## config.mk

```make
export PLATFORM = ihp-sg13g2
export DESIGN_NAME = text_frame_sequencer
export DESIGN_NICKNAME = d
export VERILOG_FILES = /design/src/rtl/text_frame_sequencer.sv
export SDC_FILE = /design/constraint.sdc
export NUM_CORES = 1
export LEC_CHECK = 0
export BUFFER_PORTS_ARGS = -buffer_cell sg13g2_buf_2
export CORE_MARGIN = 30
export CORE_UTILIZATION = 51
export CTS_CLUSTER_SIZE = 8
export DETAILED_ROUTE_END_ITERATION = 8
export HOLD_SLACK_MARGIN = 0.02
export PLACE_DENSITY = 0.78
export RECOVER_POWER = 50
export SETUP_SLACK_MARGIN = 0.5
export SYNTH_ARGS = -nofsm -noshare
export SYNTH_HDL_FRONTEND = slang
export SYNTH_SLANG_ARGS = --single-unit
```

## constraint.sdc

```tcl
create_clock -name i_clk -period 1.5 [get_ports i_clk]
set_clock_uncertainty 0.2 [all_clocks]
set_input_delay 0.15 -clock i_clk [delete_from_list [all_inputs] [get_ports i_clk]]
set_output_delay 0.15 -clock i_clk [all_outputs]
set_load 0.1 [all_outputs]
```

## src/rtl/text_frame_sequencer.sv

```systemverilog
// Per-frame graphics sequencer: clear the framebuffer, draw the expression text as wrapped
// lines at the bottom of the screen, run plot logic, then wait for a buffer swap.
module text_frame_sequencer #(
  parameter int SYMBOL_WIDTH      = 7,
  parameter int HOR_ACTIVE_PIXELS = 640,
  parameter int VER_ACTIVE_PIXELS = 480,
  parameter int SYMBOL_ADVANCE    = 15,
  parameter int LINE_ADVANCE      = 20,
  parameter int TEXT_LINES        = 2,
  parameter int TEXT_X0           = 0,
  parameter int NEWLINE_CODE      = 10
) (
  input  logic                                 i_clk,
  input  logic                                 i_rst_n,
  input  logic                                 i_swap,
  output logic                                 o_visible_iter_en,
  input  logic [SYMBOL_WIDTH-1:0]              i_symbol,
  input  logic                                 i_symbol_valid,
  output logic                                 o_fill_drawer_start,
  input  logic                                 i_fill_drawer_ready,
  output logic                                 o_symbol_drawer_start,
  input  logic                                 i_symbol_drawer_ready,
  output logic [SYMBOL_WIDTH-1:0]              o_symbol_drawer_symbol,
  output logic [$clog2(HOR_ACTIVE_PIXELS)-1:0] o_symbol_drawer_x,
  output logic [$clog2(VER_ACTIVE_PIXELS)-1:0] o_symbol_drawer_y,
  output logic                                 o_logic_start,
  input  logic                                 i_logic_ready,
  output logic                                 o_text_overflow,
  output logic                                 o_frame_done
);

  localparam int XW   = $clog2(HOR_ACTIVE_PIXELS);
  localparam int YW   = $clog2(VER_ACTIVE_PIXELS);
  localparam int COLS = (HOR_ACTIVE_PIXELS - TEXT_X0) / SYMBOL_ADVANCE;
  localparam int CW   = $clog2(COLS + 1);
  localparam int LW   = (TEXT_LINES > 1) ? $clog2(TEXT_LINES) : 1;

  localparam logic [XW-1:0]           X0        = XW'(TEXT_X0);
  localparam logic [YW-1:0]           Y0        = YW'(VER_ACTIVE_PIXELS - TEXT_LINES * LINE_ADVANCE);
  localparam logic [XW-1:0]           X_ADV     = XW'(SYMBOL_ADVANCE);
  localparam logic [YW-1:0]           Y_ADV     = YW'(LINE_ADVANCE);
  localparam logic [CW-1:0]           COLS_C    = CW'(COLS);
  localparam logic [LW-1:0]           LAST_LINE = LW'(TEXT_LINES - 1);
  localparam logic [SYMBOL_WIDTH-1:0] NL_CODE   = SYMBOL_WIDTH'(NEWLINE_CODE);
  localparam logic [SYMBOL_WIDTH-1:0] END_CODE  = '0;

  typedef enum logic [3:0] {
    S_WAIT_SWAP,
    S_FILL_START,
    S_FILL_GAP,
    S_FILL_WAIT,
    S_FETCH,
    S_SYM_START,
    S_SYM_GAP,
    S_SYM_WAIT,
    S_LOGIC_START,
    S_LOGIC_GAP,
    S_LOGIC_WAIT
  } state_t;

  state_t                  r_state, w_state_nxt;
  logic [SYMBOL_WIDTH-1:0] r_sym, w_sym_nxt;
  logic [XW-1:0]           r_x, w_x_nxt;
  logic [YW-1:0]           r_y, w_y_nxt;
  logic [CW-1:0]           r_col, w_col_nxt;
  logic [LW-1:0]           r_line, w_line_nxt;
  logic                    r_drop, w_drop_nxt;
  logic                    r_ovf, w_ovf_nxt;
  logic                    r_fill_start, w_fill_start_nxt;
  logic                    r_sym_start, w_sym_start_nxt;
  logic                    r_logic_start, w_logic_start_nxt;
  logic                    r_frame_done, w_frame_done_nxt;
  logic                    w_last_line;

  assign w_last_line = (r_line == LAST_LINE);

  always_ff @(posedge i_clk or negedge i_rst_n) begin
    if (!i_rst_n) begin
      r_state       <= S_FILL_START;
      r_sym         <= '0;
      r_x           <= X0;
      r_y           <= Y0;
      r_col         <= '0;
      r_line        <= '0;
      r_drop        <= 1'b0;
      r_ovf         <= 1'b0;
      r_fill_start  <= 1'b0;
      r_sym_start   <= 1'b0;
      r_logic_start <= 1'b0;
      r_frame_done  <= 1'b0;
    end else begin
      r_state       <= w_state_nxt;
      r_sym         <= w_sym_nxt;
      r_x           <= w_x_nxt;
      r_y           <= w_y_nxt;
      r_col         <= w_col_nxt;
      r_line        <= w_line_nxt;
      r_drop        <= w_drop_nxt;
      r_ovf         <= w_ovf_nxt;
      r_fill_start  <= w_fill_start_nxt;
      r_sym_start   <= w_sym_start_nxt;
      r_logic_start <= w_logic_start_nxt;
      r_frame_done  <= w_frame_done_nxt;
    end
  end

  always_comb begin
    w_state_nxt       = r_state;
    w_sym_nxt         = r_sym;
    w_x_nxt           = r_x;
    w_y_nxt           = r_y;
    w_col_nxt         = r_col;
    w_line_nxt        = r_line;
    w_drop_nxt        = r_drop;
    w_ovf_nxt         = r_ovf;
    w_fill_start_nxt  = 1'b0;
    w_sym_start_nxt   = 1'b0;
    w_logic_start_nxt = 1'b0;
    w_frame_done_nxt  = 1'b0;

    case (r_state)
      S_WAIT_SWAP: begin
        if (i_swap) w_state_nxt = S_FILL_START;
      end
      S_FILL_START: begin
        w_fill_start_nxt = 1'b1;
        w_x_nxt          = X0;
        w_y_nxt          = Y0;
        w_col_nxt        = '0;
        w_line_nxt       = '0;
        w_drop_nxt       = 1'b0;
        w_ovf_nxt        = 1'b0;
        w_state_nxt      = S_FILL_GAP;
      end
      S_FILL_GAP:  w_state_nxt = S_FILL_WAIT;
      S_FILL_WAIT: begin
        if (i_fill_drawer_ready) w_state_nxt = S_FETCH;
      end
      S_FETCH: begin
        if (i_symbol_valid) begin
          if (i_symbol == END_CODE) begin
            w_state_nxt = S_LOGIC_START;
          end else if (i_symbol == NL_CODE) begin
            if (w_last_line) begin
              w_drop_nxt = 1'b1;
              w_ovf_nxt  = 1'b1;
            end else begin
              w_line_nxt = r_line + LW'(1);
              w_y_nxt    = r_y + Y_ADV;
              w_col_nxt  = '0;
              w_x_nxt    = X0;
            end
          end else if (r_drop) begin
            w_state_nxt = S_FETCH;
          end else if (r_col == COLS_C) begin
            // A full line on the last text row overflows; elsewhere it wraps.
            if (w_last_line) begin
              w_drop_nxt = 1'b1;
              w_ovf_nxt  = 1'b1;
            end else begin
              w_line_nxt  = r_line + LW'(1);
              w_y_nxt     = r_y + Y_ADV;
              w_col_nxt   = '0;
              w_x_nxt     = X0;
              w_sym_nxt   = i_symbol;
              w_state_nxt = S_SYM_START;
            end
          end else begin
            w_sym_nxt   = i_symbol;
            w_state_nxt = S_SYM_START;
          end
        end
      end
      S_SYM_START: begin
        w_sym_start_nxt = 1'b1;
        w_state_nxt     = S_SYM_GAP;
      end
      S_SYM_GAP:  w_state_nxt = S_SYM_WAIT;
      S_SYM_WAIT: begin
        if (i_symbol_drawer_ready) begin
          w_col_nxt   = r_col + CW'(1);
          w_x_nxt     = r_x + X_ADV;
          w_state_nxt = S_FETCH;
        end
      end
      S_LOGIC_START: begin
        w_logic_start_nxt = 1'b1;
        w_state_nxt       = S_LOGIC_GAP;
      end
      S_LOGIC_GAP:  w_state_nxt = S_LOGIC_WAIT;
      S_LOGIC_WAIT: begin
        if (i_logic_ready) begin
          w_frame_done_nxt = 1'b1;
          w_state_nxt      = S_WAIT_SWAP;
        end
      end
      default: w_state_nxt = S_FILL_START;
    endcase
  end

  assign o_visible_iter_en      = (r_state == S_FETCH) && !i_symbol_valid;
  assign o_fill_drawer_start    = r_fill_start;
  assign o_symbol_drawer_start  = r_sym_start;
  assign o_symbol_drawer_symbol = r_sym;
  assign o_symbol_drawer_x      = r_x;
  assign o_symbol_drawer_y      = r_y;
  assign o_logic_start          = r_logic_start;
  assign o_text_overflow        = r_ovf;
  assign o_frame_done           = r_frame_done;

endmodule

```

==> results_dict.tcl, run 1 <==
set metrics [dict create \
    metal3_length_um 4030 \
    power_uw 5400 \
    kind_of_path_behind_the_tightest_hold_check "register to register" \
    grt_first_pass_wirelength_um 14900 \
    die-width_um 151 \
    vdd.ir_drop.worst_mv 7.48 \
    globalRouteOverflowTotal 0 \
    r2r.worst_path.cells 7 \
    ys_types 34 \
    flow.area_growth_from_synthesis_pct 44.3 \
    placed_cells 343 \
    syn-instance-count 263 \
    library_cell_occupying_the_most_area_in_the_post_synthesis_netlist "sg13g2_dfrbpq_1" \
    multiInputGateArea_sq_um 2120 \
    layout.cells.most_common "sg13g2_buf_1" \
    rd_place_congestion 0.508 \
    most-common-layout-cells "54 x sg13g2_buf_1, 30 x sg13g2_buf_8, 27 x sg13g2_o21ai_1" \
    area.sequential_sq_um 2040 \
    synth_area_sq_um 4210 \
    cell_depth_of_the_worst_hold_path 1 \
    grt_setup_unrepaired "yes" \
    post-dp-hpwl_um 6870 \
    totalNegativeSetupSlack_ns -0.571 \
    max_slew.worst_pin.slew_ns 0.428 \
    worstHoldStart "o_symbol_drawer_y[3]" \
    post-route-cell-area_sq_um 6080 \
    fin_cells 395 \
    core_region_area_sq_um 7850 \
    floorplan.die_area_sq_um 22800 \
    maxClockFrequency_ghz 0.638 \
    critical_path.startpoint "r_col[4]" \
    avgSynthCellArea_sq_um 16.0 \
    synth_comb_area_leader "simple AND/OR/NAND/NOR gates" \
    r2r_start "r_col[4]" \
    power_per_cell_area_nw_per_um2 888 \
    timing.critical_path.from_type "register" \
    starting_utilization_of_the_core_area_pct 53.7 \
    maximum_number_of_pins_on_one_net_before_global_route_repair 9 \
    clkLatencyLatePin_ns 0.23 \
    worst_ep_required_time_ns 1.40 \
    cts-root-buf "sg13g2_buf_4" \
    cap_viol_max_count 0 \
    drt_first_pass_iters 5 \
    cp-end-kind "register" \
    htree_levels 3 \
    worst_slew_margin_rel_pct 82.9 \
    row_count 23 \
    crit_type "register to register" \
    cts_inserted_buffers 9 \
    final_min_period_ns 1.57 \
    drive_above_1_share_pct 34.9 \
    port_buffers 43 \
    compound_gate_fraction_of_synth_area_pct 15.3 \
    final.period_utilization_pct 104 \
    grt_antenna_before_repair 0 \
    yosys-top-cells-area "sg13g2_dfrbpq_1 48%, sg13g2_a21oi_1 5.8%, sg13g2_o21ai_1 5.8%" \
    final_core_util_pct 77.5 \
    dpl-instance-area_sq_um 5030 \
    cts_tree "done" \
    vias 2437 \
    hold_end "o_symbol_drawer_y[3]" \
    rrSetupSlack_ns -0.07 \
    drt-wirelength-per-cell_um 26.0 \
    worstReg2RegEnd "o_symbol_drawer_x[0]" \
    drt_wl_total_um 10300 \
    fanout_violations 0 \
    floorplan.tapcells 0 \
    synth_xor_xnor_area_share_pct 0 \
    vias_per_cell 6.17 \
    synth.top_cell.area_share_pct 47.7 \
    timing.final.max_slew_violations 0 \
    postRouteAntennaNets 0 \
    metal2_length_um 5570 \
    synth.yosys.seq_area_share_pct 47.7 \
    number_of_synthesis_warnings 1 \
    global_route.usage.total_pct 5.93 \
    clkTransAtPathRegs_ns 0.05 \
    ys_seq_elements 41 \
    antennaDiodeCount 0 \
    pin_count 46 \
    final_hold_viol_count 0 \
    setup_slack_ns -0.0664 \
    clock_sink_count 41 \
    maximum_clock_insertion_buffer_count 2 \
    crit_path_max_fanout 5 \
    multiplexer_area_fraction_after_synthesis_pct 5.17 \
    number_of_global_route_vias_before_repair 2369 \
    finalNetCount 404 \
    violations_in_the_final_reports "negative setup slack" \
    simple_gate_share_of_the_synthesized_area_pct 25.6 \
    metal4_length_um 629 \
    drc 0 \
    leakage_uw 0.169 \
    initialDrtViolationCount 200 \
    nFillCells 308 \
    status "finished with violations" \
    setup_violations 15 \
    floorplan.die.height_um 151 \
    cp_data_arrival_time_ns 1.46 \
]
==> through the flow <==
| step | setup WS [ns] | hold slack (ns) |
|---|---|---|
| floorplan | 0.0422 | 0.0470 |
| global placement | -0.0752 | 0.0780 |
| detailed placement | -0.209 | 0.0789 |
| CTS | -0.0197 | 0.0788 |
| global route | -0.162 | 0.104 |
| finish | -0.0664 | 0.0906 |
==> power by group <==
part	switching [uW]	internal, uW
clock	260	234
sequential	208	1950
combinational	1650	1090
total	2120	3280
==> worst max-delay path, stage by stage, from the launching register on <==
cell	delay [ns]
sg13g2_dfrbpq_1	0.19
sg13g2_nand2b_2	0.13
sg13g2_or4_1	0.22
sg13g2_a21o_1	0.12
sg13g2_a221oi_1	0.16
sg13g2_buf_2	0.15
sg13g2_nand4_1	0.14
sg13g2_o21ai_1	0.13
==> cells by family after synthesis <==
group                  after synthesis
AOI/OAI and AO/OA                   66
buffers and inverters               34
DFF                                 41
muxes                               12
other                                1
and+or+nand+nor                    109
==> routing by layer <==
layer   vias to the layer above  share of wire, %  GRT usage, %
Metal5                        -              0.35             0
Metal4                        2               6.1             0
Metal3                      101                39          8.43
Metal2                     1124                54          16.2
Metal1                     1210                 -             -
==> cell usage after synthesis <==
cell	n
sg13g2_dfrbpq_1	41
sg13g2_a21oi_1	27
sg13g2_o21ai_1	27
sg13g2_inv_1	21
sg13g2_nor2_1	21
sg13g2_nand2_1	13
sg13g2_mux2_1	12
sg13g2_nor3_1	12
sg13g2_nand3_1	9
sg13g2_nand2b_1	7
sg13g2_or2_1	7
sg13g2_a21o_1	6
sg13g2_nand3b_1	6
sg13g2_buf_2	5
sg13g2_nor2b_1	5
sg13g2_or3_1	5
sg13g2_buf_1	4
sg13g2_nand2b_2	4
sg13g2_or4_1	4
sg13g2_a221oi_1	3
sg13g2_buf_4	3
sg13g2_nand4_1	3
sg13g2_a22oi_1	2
sg13g2_and3_1	2
sg13g2_nor4_1	2
sg13g2_nor4_2	2
sg13g2_or2_2	2
sg13g2_or3_2	2
sg13g2_a21oi_2	1
sg13g2_and2_1	1
sg13g2_and4_1	1
sg13g2_buf_8	1
sg13g2_nor3_2	1
sg13g2_tielo	1
==> how the worst max path moves through the flow <==
stage	slack (ns)	depth (start not counted)	end
finish	-0.07	7	o_symbol_drawer_x[0]
global route	-0.16	8	o_symbol_drawer_x[0]
CTS	-0.02	7	o_symbol_drawer_x[0]
detailed placement	-0.21	10	o_symbol_drawer_x[1]
global placement	-0.08	8	o_symbol_drawer_x[0]
floorplan	0.04	8	r_col[2]
==> timing repair <==
item | CTS | global route
gates resized for setup | 66 | 35
endpoints found under the setup margin | 64 | 58
hold endpoints to repair | 11 | 0
pin swaps | 31 | 12
setup buffers | 21 | 6
hold buffers | 9 | 0
==> registers in the layout, summed over array words and instances (netlist names) <==
name                    flops
o_fill_drawer_start         1
o_frame_done                1
o_logic_start               1
o_symbol_drawer_start       1
o_symbol_drawer_symbol      7
o_symbol_drawer_x          10
o_symbol_drawer_y           7
o_text_overflow             1
r_col                       6
r_drop                      1
r_line                      1
r_state                     4
==> area by class of cell <==
type / instances / area share (%)
Clock buffer: 9 / 2.15
Sequential cell: 41 / 33.5
Tie cell: 2 / 0.239
Multi-Input combinational cell: 187 / 34.9
Inverter: 21 / 2.00
Timing Repair Buffer: 128 / 26.6
Clock inverter: 7 / 0.626
(Power assumes the default switching activity.)
==> run 2: changes to the inputs <==
--- a/config.mk
+++ b/config.mk
@@ -5,12 +5,12 @@
 export SDC_FILE = /design/constraint.sdc
 export NUM_CORES = 1
 export LEC_CHECK = 0
+export ABC_AREA = 1
 export BUFFER_PORTS_ARGS = -buffer_cell sg13g2_buf_2
 export CORE_MARGIN = 30
 export CORE_UTILIZATION = 51
 export CTS_CLUSTER_SIZE = 8
 export DETAILED_ROUTE_END_ITERATION = 8
-export HOLD_SLACK_MARGIN = 0.02
 export PLACE_DENSITY = 0.78
 export RECOVER_POWER = 50
 export SETUP_SLACK_MARGIN = 0.5
==> run 2 against run 1 <==
Effect of this change:
- the flow now finishes without violations
- clock power up 3%
- sequential cell count unchanged
- cell count up 8.1%
- combinational power up 15%
- critical path type unchanged
- sequential power up 2%
- non-clock buffer count down 6
- hold slack worse by 0.018 ns
- core utilization down 1.5 points
- via count up 2.1%
- power up 8.7%
==> results_dict.tcl, run 2 <==
set metrics [dict create \
    status "completed" \
    final_min_period_ns 1.48 \
    pin_count 46 \
    worst_hold_slack_ns 0.0728 \
    number_of_global_route_vias_before_repair 2345 \
    syn-instance-count 298 \
    floorplan.die.height_um 151 \
    vias_per_cell 5.82 \
    synth.yosys.seq_area_share_pct 48.0 \
    drt_first_pass_iters 4 \
    drc 0 \
    initialDrtViolationCount 281 \
    kind_of_path_behind_the_tightest_hold_check "primary input to register" \
    fanout_violations 0 \
    cts_inserted_buffers 9 \
    post-dp-hpwl_um 6260 \
    maximum_clock_insertion_buffer_count 2 \
    synth_area_sq_um 4190 \
    floorplan.die_area_sq_um 22700 \
    leakage_uw 0.177 \
    port_buffers 43 \
    row_count 23 \
    setup_violations 0 \
    rrSetupSlack_ns 0.02 \
    library_cell_occupying_the_most_area_in_the_post_synthesis_netlist "sg13g2_dfrbpq_1" \
    globalRouteOverflowTotal 0 \
    grt_first_pass_wirelength_um 14700 \
    path_cells "nor2_1 -> nand2_2 -> inv_1 -> a21oi_2 -> nor2_2 -> nand2_2 -> nor2_2 -> buf_1 -> nand3_1 -> nand2_1" \
    cts-root-buf "sg13g2_buf_4" \
    worst-path-buf-inv 2 \
    cp_data_arrival_time_ns 1.39 \
    clock_sink_count 41 \
    worst_ep_required_time_ns 1.41 \
    postRouteAntennaNets 0 \
    flow.area_growth_from_synthesis_pct 42.4 \
    synth.top_cell.area_share_pct 48.0 \
    finalNetCount 436 \
    crit_type "register to register" \
    number_of_synthesis_warnings 1 \
    drt-wirelength-per-cell_um 25.0 \
    global_route.usage.total_pct 5.88 \
    clkTransAtPathRegs_ns 0.05 \
    vias 2487 \
    core_region_area_sq_um 7850 \
    maxClockFrequency_ghz 0.674 \
    dpl-instance-area_sq_um 4720 \
    starting_utilization_of_the_core_area_pct 53.4 \
    worstReg2RegEnd "o_symbol_drawer_y[8]" \
    slowest_delay_ns 0.22 \
    timing.critical_path.from_type "register" \
    timing.critical_path.depth 10 \
    layout.cells.most_common "sg13g2_buf_1" \
    critical_path.startpoint "r_state[2]" \
    critPathTopFamily "simple AND/OR/NAND/NOR gates" \
    clkLatencyLatePin_ns 0.23 \
    cts_tree "done" \
    cp_slowest_cell "sg13g2_dfrbpq_2" \
    post-route-cell-area_sq_um 5960 \
    max_slew.worst_pin.slew_ns 0.440 \
    grt_antenna_before_repair 0 \
    htree_levels 3 \
    worst_slew_margin_rel_pct 82.5 \
    die-width_um 151 \
    rd_place_congestion 0.508 \
    antennaDiodeCount 0 \
    most-common-layout-cells "65 x sg13g2_buf_1, 46 x sg13g2_nand2_1, 35 x sg13g2_o21ai_1" \
    commonest_cells_in_the_netlist "67 x sg13g2_nand2_1, 41 x sg13g2_dfrbpq_1, 35 x sg13g2_o21ai_1" \
    power_per_cell_area_nw_per_um2 985 \
    crit_path_max_fanout 6 \
    final.period_utilization_pct 98.9 \
    synthMostInstantiatedCell "sg13g2_nand2_1" \
    ys_types 26 \
    floorplan.tapcells 0 \
    flip_flop_count_of_the_largest_register_after_layout 10 \
    grt_setup_unrepaired "yes" \
    drive_above_1_share_pct 31.9 \
    final_hold_viol_count 0 \
    timing.final.max_slew_violations 0 \
    r2r_start "r_state[2]" \
    cap_viol_max_count 0 \
    ys.flop_type "sg13g2_dfrbpq_1" \
    cp-end-kind "register" \
    maximum_number_of_pins_on_one_net_before_global_route_repair 9 \
    cp-endpoint "o_symbol_drawer_y[8]" \
    yosys-top-cells-area "sg13g2_dfrbpq_1 48%, sg13g2_nand2_1 12%, sg13g2_o21ai_1 7.6%" \
    vdd.ir_drop.worst_mv 8.12 \
    drt_wl_total_um 10700 \
    r2r.worst_path.cells 10 \
    avgSynthCellArea_sq_um 14.0 \
    ys_seq_elements 41 \
]
-- run 2: changes by cell type after synthesis, sizes merged, moves of 5 or more --
| cell | delta |
|---|---|
| nand2 | +58 |
| nor2 | +22 |
| inv | +15 |
| a21oi | -14 |
| mux2 | -12 |
| or2 | -9 |
| o21ai | +8 |
| nor3 | -7 |
| or3 | -7 |
| a21o | -5 |
| xnor2 | +5 |
-- run 2: cell families (layout without fill, tap and decap cells) --
group / after synthesis / in the layout / share of synthesized area, %
DFF: 41 / 41 / 48.0
AOI/OAI and AO/OA: 51 / 51 / 11.2
and+or+nand+nor: 152 / 152 / 29.4
buffers and inverters: 46 / 174 / 8.80
other: 1 / 2 / 0.173
xor gates and xnor gates: 7 / 7 / 2.43
-- run 2: layout make-up --
type                    instances  area (sq um)
multi-input cells             210          1960
fillers                       305          1890
flip-flops and latches         41          2040
clock buffers                   9           131
clock inverters                 7          38.1
tie cells                       2          14.5
repair buffers                122          1530
inverters                      36           247
-- run 2: power by group --
part,switching [uW],internal (uW)
sequential,241,1970
combinational,1920,1230
clock,273,235
-- run 2: worst min-delay path by stage --
stage	endpoint	cells past startpoint	slack, ns	startpoint
after global routing	o_symbol_drawer_symbol[1]	4	0.09	i_symbol_valid
after floorplan	o_frame_done	1	0.04	i_logic_ready
after detailed placement	o_symbol_drawer_symbol[2]	2	0.08	o_symbol_drawer_symbol[2]
after global placement	o_text_overflow	2	0.07	o_text_overflow
after CTS	o_symbol_drawer_symbol[3]	2	0.008	i_rst_n
final	o_symbol_drawer_symbol[1]	4	0.07	i_symbol_valid
-- run 2: through the flow --
step                setup slack (ns)  utilization (%)  instances  setup TNS, ns  power [uW]
finish                        0.0170             76.0        427              0        5870
global route                 -0.0691             76.0        427         -0.216        6120
CTS                            0.137             72.7        412              0        5520
detailed placement            0.0638             60.2        351              0        4420
global placement               0.101             60.2        351              0        4380
floorplan                      0.224                -        299              0        4030
-- run 2: repair_timing --
action                                  4_1_cts  5_1_grt
endpoints found under the setup margin       63       64
pin swaps                                    22       23
resized for setup                            69       41
hold buffers                                  9        0
setup buffers                                36       15
hold endpoints to repair                     14        0
-- run 2: layer usage --
metal | vias to the layer above | routed length [um] | GRT usage, %
Metal5 | - | 0 | 0
Metal4 | 0 | 899 | 0.226
Metal3 | 124 | 3770 | 7.79
Metal2 | 1131 | 6010 | 16.6
Metal1 | 1232 | - | -
-- run 2: tightest hold or removal path, stage by stage --
cell,delay (ns)
sg13g2_buf_2,0.08
sg13g2_nand3_1,0.07
sg13g2_buf_4,0.12
sg13g2_o21ai_1,0.06
